<file path="config.mk">
export PLATFORM = ihp-sg13g2
export DESIGN_NAME = serial_divider_7_restoring
export DESIGN_NICKNAME = d
export VERILOG_FILES = /design/src/rtl/serial_divider_7_restoring.sv
export SDC_FILE = /design/constraint.sdc
export NUM_CORES = 1
export LEC_CHECK = 0
export ABC_AREA = 1
export BUFFER_PORTS_ARGS = -buffer_cell sg13g2_buf_4
export CAP_MARGIN = 5
export CORE_ASPECT_RATIO = 1.5
export CORE_MARGIN = 20
export CORE_UTILIZATION = 43
export DETAILED_ROUTE_END_ITERATION = 12
export GPL_TIMING_DRIVEN = 0
export SLEW_MARGIN = 20
export SYNTH_ARGS = -nofsm -noshare
export SYNTH_HDL_FRONTEND = slang
export SYNTH_SLANG_ARGS = --single-unit
</file>
<file path="constraint.sdc">
create_clock -name clk -period 2.6 [get_ports clk]
set_input_delay 0.26 -clock clk [delete_from_list [all_inputs] [get_ports clk]]
set_output_delay 0.26 -clock clk [all_outputs]
set_load 0.02 [all_outputs]
</file>
<file path="src/rtl/serial_divider_7_restoring.sv">
// Bit-serial restoring divider: a 2*width-bit dividend by a width-bit divisor, one quotient bit per clock.
// It uses the same en/valid handshake as the serial shift-add multiplier.
module serial_divider_7_restoring #(
   parameter int width = 7
) (
   input  logic               clk,
   input  logic               rst_n,
   input  logic               en,
   input  logic [2*width-1:0] N,
   input  logic [width-1:0]   D,
   output logic               valid,
   output logic [2*width-1:0] Q,
   output logic [width-1:0]   R,
   output logic               dz
);

   localparam int CNT_W = $clog2(2*width+1);

   typedef enum logic [1:0] {
      IDLE = 2'd0,
      BUSY = 2'd1,
      DONE = 2'd2
   } state_t;

   state_t             state;
   logic [CNT_W-1:0]   cnt;
   logic [width:0]     rem;
   logic [2*width-1:0] sreg;
   logic [width-1:0]   dreg;
   logic               zpend;

   logic [width:0]        rem_sh;
   logic signed [width:0] t;
   logic                  qbit;
   logic [width:0]        rem_nx;
   logic [2*width-1:0]    sreg_nx;

   // The partial remainder stays below 2*D, so rem_sh - D always fits in width+1 signed bits.
   always_comb begin
      rem_sh  = {rem[width-1:0], sreg[2*width-1]};
      t       = $signed(rem_sh) - $signed({1'b0, dreg});
      qbit    = ~t[width];
      rem_nx  = qbit ? $unsigned(t) : rem_sh;
      sreg_nx = {sreg[2*width-2:0], qbit};
   end

   always_ff @(posedge clk or negedge rst_n) begin
      if (!rst_n) begin
         state <= IDLE;
         cnt   <= '0;
         rem   <= '0;
         sreg  <= '0;
         dreg  <= '0;
         zpend <= 1'b0;
         valid <= 1'b0;
         Q     <= '0;
         R     <= '0;
         dz    <= 1'b0;
      end else begin
         case (state)
            IDLE, DONE: begin
               if (en) begin
                  dreg  <= D;
                  sreg  <= N;
                  rem   <= '0;
                  valid <= 1'b0;
                  dz    <= 1'b0;
                  if (D != '0) begin
                     state <= BUSY;
                     cnt   <= CNT_W'(2*width);
                     zpend <= 1'b0;
                  end else begin
                     state <= DONE;
                     cnt   <= '0;
                     zpend <= 1'b1;
                  end
               end else if (zpend) begin
                  // A zero divisor reports its result one edge after acceptance.
                  valid <= 1'b1;
                  dz    <= 1'b1;
                  Q     <= '1;
                  R     <= sreg[width-1:0];
                  zpend <= 1'b0;
               end
            end
            BUSY: begin
               sreg <= sreg_nx;
               rem  <= rem_nx;
               cnt  <= cnt - CNT_W'(1);
               if (cnt == CNT_W'(1)) begin
                  Q     <= sreg_nx;
                  R     <= rem_nx[width-1:0];
                  valid <= 1'b1;
                  state <= DONE;
               end
            end
            default: state <= IDLE;
         endcase
      end
   end

endmodule

</file>
==> flow_summary_export.csv, run 1 <==
group,metric,value,unit
cts,clk_latency,0.33,ns
sta,fanout_violations,1,
die,core_area,11400,µm²
synth,synth.distinct_cells,25,
pwr,leakage,356,nW
hold_path,hold_class,"primary input to flip-flop",
placed_design,pre_cts_ws,0.911,ns
layout,syn_to_final_growth,24.3,%
synth,avgSynthCellArea,16.7,µm²
sta,clock_skew,0.00342,ns
pwr,ir_worst_vdd,5340,µV
grt,globalRoutemetal2Util,0.180,
sta,holdWs,0.0986,ns
die,row_count,34,
sta,grt_setup_unrepaired,"no",
grt,grt_overflow,0,
die,chipHeight,174,µm
sta,fin_crit_sh,0.645,
synth,synthFlopType,"dfrbpq_1",
sta,drv_slew,0,
outcome,status,"finished with violations",
grt,grt_pass1_wl,16.0,mm
sta,finalWorstSetupSlack,0.922,ns
setup_path,critPathLaunch,"dreg[0]",
grt,grt_use_total,0.0666,
hold_path,whs_path_depth,3,
routing,metal4_length,130,µm
setup_path,critPathKind,"flip-flop to flip-flop",
setup_path,path_max_fanout,8,
setup_path,required,2.81,ns
cts,htree_levels,4,
die,start_util,0.449,
sta,finalHoldViolCount,0,
layout,drive_gt1_frac,0.237,
placed_design,portBuffers,46,
synth,syn_area,5130,µm²
die,num_tap_cells,0,
routing,routed_wl,10.2,mm
setup_path,r2r_slack,0.92,ns
grt,antenna_found_initial,0,
pwr,power,0.00414,W
sta,worstMarginPinSlew,0.274,ns
layout,fill_cells,646,
die,die_area,22400,µm²
cts,cts-buffers-inserted,17,
outcome,violations,"fanout limit",
layout,final_area,6370,µm²
cts,cts_resized,0,
die,die-width,129,µm
synth,yosys_warnings,1,
sta,finalSetupTns,0,ns
setup_path,timing.rr.end,"R[2]",
sta,setup_violations,0,
placed_design,dp_hpwl,8.02,mm
routing,drt_iter0_drc,113,
layout,ff_latch_area,2840,µm²
layout,num_antenna_cells,0,
cts,cts_tree,"done",
cts,hold_buffers,0,
grt,use_metal3,0.0947,
cts,clkTransAtPathRegs,0.03,ns
cts,post-cts-setup-buffer-count,0,
routing,avgRoutedWirePerCell,25.6,µm
routing,wl_metal3,3.93,mm
routing,via_count,2277,
pwr,powerDensity,650,nW/µm²
cts,cts.sinks,58,
synth,synth.net_count,331,
routing,firstDrtPassIters,4,
routing,drc,0,
layout,layout.nets,417,
sta,timing.fmax,596,MHz
placed_design,gp_congestion,0.501,
grt,grt_start_max_net_pins,17,
hold_path,worstHoldStart,"D[3]",
routing,ant_nets,0,
grt,grt_pass1_vias,2431,
setup_path,worstSetupEndpointType,"flip-flop",
layout,multi_input_area,2050,µm²
setup_path,critical_path_arrival,1.89,ns
flow_run,drv_cap,0,
sta,finalCriticalPeriod,1.68,ns
routing,via_per_inst,5.74,
grt,busiest_layer,"Metal2",
synth,synthCells,307,
setup_path,r2r_cells,20,
placed_design,postPlaceCellArea,5950,µm²
setup_path,r2r-start,"dreg[0]",
setup_path,startpoint_type,"flip-flop",
synth,ys_seq_elements,58,
cts,cts_buffer_depth,2,
grt,grt_use_metal4,0,
routing,metal2Wirelength,6.13,mm
cts,cts-root-buf,"buf_4",
hold_path,hold_path_end,"dreg[3]",
die,ios,47,
sta,max_slew_margin,0.891,
synth,ys_seq_area_frac,0.554,
sequential cells by signal, indices dropped and copies added (netlist names):
signal,count
state,2
dreg,7
dz,1
zpend,1
R,7
Q,14
cnt,4
rem,7
sreg,14
valid,1
layout make-up:
cell class              instances  share of cell area
repair buffers                 67               0.129
clock inverters                 6             0.00513
plain buffers                  11              0.0148
multi-input cells             214               0.322
clock buffers                  17              0.0615
inverters                      24              0.0216
flip-flops and latches         58               0.446
cell usage in the layout, fill, tap and decap left out, types with 2 or more instances in the layout:
cell	n
nand2_1	42
nor2_2	9
buf_1	30
o21ai_1	27
buf_4	49
nand2b_1	13
buf_8	16
inv_1	28
nand3b_1	2
mux2_1	11
nand2_2	17
nor2_1	35
xor2_1	5
nand3_1	20
a221oi_1	4
xnor2_1	6
nor2b_1	2
dfrbpq_1	58
a21oi_1	16
kinds of logic after synthesis:
| logic type | after synthesis | share of synthesized area |
|---|---|---|
| multiplexers | 11 | 0.0389 |
| buffers and inverters | 35 | 0.0453 |
| flip-flops | 58 | 0.554 |
| AND/OR/NAND/NOR | 144 | 0.240 |
| AO/OA/AOI/OAI | 48 | 0.0903 |
| XOR/XNOR | 11 | 0.0312 |
how the worst max path moves through the flow:
| stage | to | slack, ns | cells after the start |
|---|---|---|---|
| detailed placement | sreg[8] | 0.91 | 9 |
| global placement | R[2] | 0.97 | 20 |
| floorplan | R[6] | 1.19 | 17 |
| global route | R[2] | 0.76 | 20 |
| CTS | R[2] | 0.91 | 20 |
| finish | R[2] | 0.92 | 20 |
cells in the mapped netlist (4+ instances only):
cell	n	share of area
a21oi_1	16	0.028
a221oi_1	4	0.011
buf_1	9	0.013
dfrbpq_1	58	0.55
inv_1	22	0.023
mux2_1	11	0.039
nand2_1	42	0.059
nand2_2	17	0.036
nand2b_1	13	0.023
nand3_1	20	0.035
nor2_1	35	0.050
nor2_2	9	0.019
o21ai_1	27	0.048
xnor2_1	6	0.017
xor2_1	5	0.014
metrics by stage:
stage,util,cells
detailed placement,0.521,374
floorplan,-,307
CTS,0.558,397
global placement,0.508,353
finish,0.558,397
global route,0.558,397
power by group:
group          internal [W]  switching [W]
Sequential          0.00177       0.000160
Combinational      0.000626       0.000854
Clock              0.000469       0.000258
metal layers:
layer,share of wire,up-vias
Metal3,0.39,28
Metal1,-,1228
Metal2,0.60,1021
Metal4,0.013,0
Metal5,0,-
critical path, cell delays in order (launching register included):
cell	delay [ns]
dfrbpq_1	0.22
inv_4	0.04
nor2_2	0.07
o21ai_1	0.10
nand2_1	0.06
nand2_2	0.06
nand2_2	0.04
nand2_2	0.06
nand2_2	0.04
nand2_2	0.07
nand2_2	0.04
nand2_2	0.06
nand2_2	0.04
nand2_1	0.07
nand2_2	0.05
nand2_2	0.06
nor2_2	0.18
nand2_1	0.11
nand2_1	0.09
nor2_1	0.06
nor2_2	0.04
Power figures use the tool's default switching activity.
==> run 2, diff against run 1 <==
--- a/config.mk
+++ b/config.mk
@@ -5,7 +5,7 @@
 export SDC_FILE = /design/constraint.sdc
 export NUM_CORES = 1
 export LEC_CHECK = 0
-export ABC_AREA = 1
+export ABC_AREA = 0
 export BUFFER_PORTS_ARGS = -buffer_cell sg13g2_buf_4
 export CAP_MARGIN = 5
 export CORE_ASPECT_RATIO = 1.5
==> constraint.sdc (replaced) <==
create_clock -name clk -period 1.7 [get_ports clk]
set_input_delay 0.17 -clock clk [delete_from_list [all_inputs] [get_ports clk]]
set_output_delay 0.17 -clock clk [all_outputs]
set_load 0.02 [all_outputs]
==> run 2 against run 1 <==
- clock skew rose by 0.0026 ns
- worst hold slack got worse by 0.063 ns
- sequential share of layout area fell by 4.5 points
- critical path depth fell by 10
- setup slack got worse by 0.88 ns
- count of clock-buffer cells in the layout did not move
- synthesized cell count rose by 13%
- largest power group unchanged
- sequential power rose by 56%
- the flow still finishes with violations (fanout limit)
- design area rose by 12%
- highest routed layer unchanged
- global-route usage rose by 0.91 points
==> flow_summary_export.csv, run 2 <==
group,metric,value,unit
synth,synthFlopType,"dfrbpq_1",
sta,timing.fmax,604,MHz
layout,post-route-util,0.566,
sta,finalSetupTns,0,ns
grt,grt_use_total,0.0758,
setup_path,critPathLaunch,"dreg[0]",
synth,yosys.area.top_type,"dfrbpq_1",
cts,clk_latency,0.33,ns
routing,drt_iter0_drc,197,
cts,htree_levels,4,
setup_path,required,1.90,ns
sta,fin_crit_sh,0.975,
setup_path,worstSetupEndpointType,"flip-flop",
placed_design,dp_hpwl,9.43,mm
cts,cts-root-buf,"buf_4",
layout,final_area,7100,µm²
grt,grt_pass1_vias,3003,
sta,clock_skew,0.00598,ns
routing,routed_wl,12.4,mm
cts,cts_tree,"done",
layout,top_regs,"Q (14), sreg (14)",
pwr,leakage,383,nW
sta,setup_violations,0,
pwr,powerDensity,993,nW/µm²
synth,synth.net_count,372,
synth,syn_area,5540,µm²
die,ios,47,
pwr,pwr-share-comb,0.413,
synth,synthCells,348,
outcome,violations,"fanout limit",
synth,synth_area_leaders,"dfrbpq_1, a21oi_1, nor2_1",
synth,ys_seq_area_frac,0.513,
die,core_area,12500,µm²
sta,grt_setup_unrepaired,"yes",
placed_design,postPlaceCellArea,6400,µm²
layout,layout.nets,482,
sta,fanout_violations,1,
setup_path,r2r_slack,0.04,ns
pwr,power,0.00705,W
setup_path,path_max_fanout,8,
die,row_count,36,
layout,syn_to_final_growth,28.2,%
setup_path,r2r-start,"dreg[0]",
synth,yosys.area.top_type_share,0.513,
grt,antenna_found_initial,0,
cts,cts.sinks,58,
setup_path,startpoint_type,"flip-flop",
synth,avgSynthCellArea,15.9,µm²
routing,via_per_inst,6.42,
sta,finalHoldViolCount,0,
synth,synth.distinct_cells,32,
die,die-width,133,µm
grt,grt_pass1_wl,19.4,mm
sta,worstMarginPinSlew,0.335,ns
sta,max_slew_margin,0.866,
routing,ant_nets,0,
hold_path,whs_path_depth,3,
layout,drive_gt1_frac,0.203,
flow_run,drv_cap,0,
cts,cts-buffers-inserted,17,
grt,grt_start_max_net_pins,17,
sta,drv_slew,0,
setup_path,critical_path_arrival,1.86,ns
die,num_tap_cells,0,
hold_path,hold_class,"primary input to flip-flop",
setup_path,timing.rr.end,"R[0]",
die,chipHeight,179,µm
pwr,internal-power,0.00480,W
grt,grt_overflow,0,
layout,final_cell_mix,"dfrbpq_1, buf_1, buf_4",
routing,drc,0,
die,die_area,23700,µm²
synth,yosys_warnings,1,
pwr,p_switching,0.00226,W
sta,finalCriticalPeriod,1.66,ns
synth,synth_common_cells,"dfrbpq_1, a21oi_1, nor2_1, nand2_1, o21ai_1",
outcome,status,"finished with violations",
synth,ys_seq_elements,58,
setup_path,r2r_cells,10,
layout,mostFrequentLayoutCell,"dfrbpq_1",
hold_path,worstHoldStart,"N[7]",
routing,avgRoutedWirePerCell,26.9,µm
cts,cts_buffer_depth,2,
pwr,p_clk_frac,0.160,
hold_path,hold_path_end,"sreg[7]",
routing,via_count,2968,
pwr,ir_worst_vdd,9320,µV
pwr,switching_share,0.320,
die,start_util,0.442,
cts,clkTransAtPathRegs,0.03,ns
placed_design,gp_congestion,0.509,
pwr,seqPwrFrac,0.427,
placed_design,portBuffers,46,
setup_path,critPathKind,"flip-flop to flip-flop",
routing,firstDrtPassIters,5,
layout,num_antenna_cells,0,
synth,synth_most_common_cell,"dfrbpq_1",
==> run 2: cell types whose count changed after synthesis, moves of 4 or more <==
cell,change
nand4_1,+8
a21o_1,+9
o21ai_1,+4
a21oi_1,+30
nor3_1,+10
nand2_2,-17
nand2b_1,+4
inv_1,-7
nand3_1,-9
nor2_2,-9
nor2_1,+7
==> run 2: worst max-delay path by stage <==
stage	slack (ns)	end
6_report	0.04	R[0]
5_1_grt	-0.08	R[0]
4_1_cts	0.00009	R[0]
3_5_place_dp	-0.48	R[3]
3_3_place_gp	-0.33	rem[0]
2_1_floorplan	0.07	R[3]
==> run 2: routing by layer <==
layer / part of all wire / GRT usage / wire [µm]
Metal4: 0.066 / 0.00386 / 822
Metal5: 0 / 0 / 0
Metal2: 0.53 / 0.205 / 6620
Metal3: 0.40 / 0.108 / 4970
==> run 2: cells by family after synthesis <==
| logic type | count (synthesis) | synth area share |
|---|---|---|
| buffers and inverters | 29 | 0.0364 |
| multiplexers | 10 | 0.0334 |
| XOR/XNOR | 5 | 0.0131 |
| flip-flops | 58 | 0.513 |
| AND/OR/NAND/NOR | 153 | 0.241 |
| AO/OA/AOI/OAI | 93 | 0.163 |
==> run 2: power by group through the flow <==
stage	sequential (W)	combinational, W	clock (W)
4_1_cts	0.00300	0.00268	0.00115
3_3_place_gp	0.00300	0.00231	0
2_1_floorplan	0.00302	0.00150	0
5_1_grt	0.00306	0.00321	0.00121
6_report	0.00301	0.00292	0.00113
3_5_place_dp	0.00301	0.00245	0
==> run 2: stage by stage <==
step           instances  worst slack [ns]  hold slack (ns)
5_1_grt              462           -0.0791           0.0113
4_1_cts              459         0.0000939           0.0185
3_5_place_dp         421            -0.478            0.283
3_3_place_gp         394            -0.328            0.277
2_1_floorplan        348            0.0660            0.266
6_report             462            0.0431           0.0353
==> run 2: timing repair <==
item	4_1_cts	5_1_grt
resized for setup	12	14
endpoints found under the hold margin	1	0
cloned	0	0
hold buffers	1	0
endpoints found under the setup margin	24	25
setup buffers	15	7
pin swaps	6	19
==> run 2: cell type report <==
cell class / instances / area [µm²]
multi-input cells: 261 / 2530
plain buffers: 14 / 120
inverters: 15 / 87.1
repair buffers: 91 / 1090
flip-flops and latches: 58 / 2850
clock buffers: 17 / 392
fillers: 711 / 5440
clock inverters: 6 / 32.7
==> run 2: critical path: stages, from the launching register on <==
cell      delay (ns)
dfrbpq_2        0.19
nor2b_2         0.14
a221oi_1        0.11
a22oi_1         0.23
mux2_1          0.22
nor4_2          0.18
buf_4           0.15
buf_8           0.08
buf_16          0.07
a21oi_2         0.06
nand3b_1        0.10
==> run 3, diff against run 2 <==
--- a/config.mk
+++ b/config.mk
@@ -5,14 +5,14 @@
 export SDC_FILE = /design/constraint.sdc
 export NUM_CORES = 1
 export LEC_CHECK = 0
-export ABC_AREA = 0
+export ABC_AREA = 1
 export BUFFER_PORTS_ARGS = -buffer_cell sg13g2_buf_4
 export CAP_MARGIN = 5
 export CORE_ASPECT_RATIO = 1.5
 export CORE_MARGIN = 20
 export CORE_UTILIZATION = 43
 export DETAILED_ROUTE_END_ITERATION = 12
-export GPL_TIMING_DRIVEN = 0
+export RECOVER_POWER = 25
 export SLEW_MARGIN = 20
 export SYNTH_ARGS = -nofsm -noshare
 export SYNTH_HDL_FRONTEND = slang
==> run 3 against run 2 <==
- the run still ends with fanout limit unresolved
- largest power group unchanged
- critical path type unchanged
- largest cell class unchanged
- count of clock-buffer cells in the layout stayed put
- clock power hardly changed
- combinational power is 22% lower
==> flow_summary_export.csv, run 3 (synthesis gave the netlist of run 1 again) <==
group,metric,value,unit
sta,drv_slew,0,
pwr,ir_worst_vdd,9790,µV
cts,cts-root-buf,"buf_4",
setup_path,path_buf_inv,2,
layout,layout.nets,415,
layout,syn_to_final_growth,24.8,%
sta,finalHoldViolCount,0,
sta,clock_skew,0.00449,ns
grt,grt_start_max_net_pins,17,
die,core_area,11400,µm²
die,start_util,0.449,
sta,setup_violations,0,
hold_path,hold_class,"primary input to flip-flop",
cts,clkTransAtPathRegs,0.03,ns
die,die_area,22400,µm²
cts,cts.sinks,58,
cts,cts_buffer_depth,2,
routing,via_per_inst,5.67,
layout,drive_gt1_frac,0.246,
die,num_tap_cells,0,
sta,fin_crit_sh,0.919,
setup_path,required,1.91,ns
setup_path,cpPeakStageDelay,0.20,ns
cts,cts_tree,"done",
routing,drc,0,
routing,routed_wl,9.42,mm
die,die-width,129,µm
die,chipHeight,174,µm
cts,clk_latency,0.33,ns
routing,avgRoutedWirePerCell,23.9,µm
setup_path,critical_path_arrival,1.78,ns
setup_path,cpMostUsedCell,"nand2_2",
outcome,violations,"fanout limit",
pwr,leakage,352,nW
die,row_count,34,
layout,num_antenna_cells,0,
routing,firstDrtPassIters,4,
setup_path,path_max_fanout,8,
cts,htree_levels,4,
placed_design,gp_congestion,0.502,
sta,max_slew_margin,0.896,
routing,drt_iter0_drc,73,
sta,finalCriticalPeriod,1.56,ns
die,ios,47,
cts,cts-buffers-inserted,17,
grt,grt_pass1_vias,2360,
setup_path,startpoint_type,"flip-flop",
grt,grt_overflow,0,
placed_design,postPlaceCellArea,5900,µm²
placed_design,portBuffers,46,
sta,fanout_violations,1,
flow_run,drv_cap,0,
pwr,powerDensity,996,nW/µm²
routing,ant_nets,0,
setup_path,crit_family,"simple AND/OR/NAND/NOR gates",
sta,timing.fmax,640,MHz
layout,top_regs,"Q (14), sreg (14)",
layout,post-route-util,0.561,
setup_path,critPathKind,"flip-flop to flip-flop",
pwr,power,0.00638,W
layout,final_cell_mix,"dfrbpq_1, buf_4, nand2_1",
outcome,status,"finished with violations",
grt,grt_use_total,0.0607,
sta,worstMarginPinSlew,0.261,ns
layout,final_area,6400,µm²
setup_path,critical-path-slowest-cell,"dfrbpq_2",
routing,via_count,2239,
setup_path,worstSetupEndpointType,"flip-flop",
sta,holdWs,0.0188,ns
layout,mostFrequentLayoutCell,"dfrbpq_1",
setup_path,path_cells,"inv_4 > nor2_2 > o21ai_1 > nand2_1 > nand2_2 > nand2_2 > nand2_2 > nand2_2 > nand2_2 > nand2_2 > nand2_2 > nand2_2 > nand3_1 > nand2_2 > nor2_2 > buf_8 > nand2_1 > nand2_1 > nor2_1 > nor2_2",
grt,antenna_found_initial,0,
grt,grt_pass1_wl,14.8,mm
placed_design,dp_hpwl,7.31,mm
[run 3: worst min-delay path, stage by stage]
cell     delay (ns)
buf_4          0.06
nand2_1        0.04
o21ai_1        0.04
[run 3: cell type report]
class	instances	area, µm²
fillers	653	5020
flip-flops and latches	58	2840
multi-input cells	214	2060
repair buffers	76	929
clock buffers	17	392
inverters	24	138
clock inverters	6	32.7
[run 3: worst paths after layout]
| check | end | start | depth (start not counted) | slack, ns |
|---|---|---|---|---|
| max | R[5] | dreg[0] | 20 | 0.14 |
| min | dreg[1] | D[1] | 3 | 0.02 |
| max reg2reg | R[5] | dreg[0] | 20 | 0.14 |
| min reg2reg | valid | valid | 2 | 0.29 |
| max in group asynchronous | R[3] | rst_n | 3 | 1.04 |
| min in group asynchronous | Q[12] | rst_n | 1 | 0.10 |
[run 3: what timing repair did]
item	CTS	global route
hold endpoints to repair	2	0
resized for setup	0	4
setup buffers	0	3
endpoints found under the setup margin	0	5
hold buffers	2	0
[run 3: metrics by stage]
step	TNS, ns	setup slack, ns	std cells
global placement	0	0.165	367
finish	0	0.137	395
CTS	0	0.0991	392
floorplan	0	0.287	307
global route	-0.000233	-0.000160	395
detailed placement	0	0.124	367
[run 3: routing by layer]
layer / vias to the layer above / global-route usage / routed length, µm
Metal1: 1229 / - / -
Metal2: 971 / 0.166 / 5740
Metal3: 36 / 0.0841 / 3550
Metal4: 3 / 0 / 126
Metal5: - / 0 / 7
[run 3: report_power, final]
group	total, W	internal [W]	switching (W)
logic	0.00228	0.00100	0.00128
registers	0.00297	0.00271	0.000260
clock network	0.00112	0.000718	0.000401
total	0.00638	0.00443	0.00194
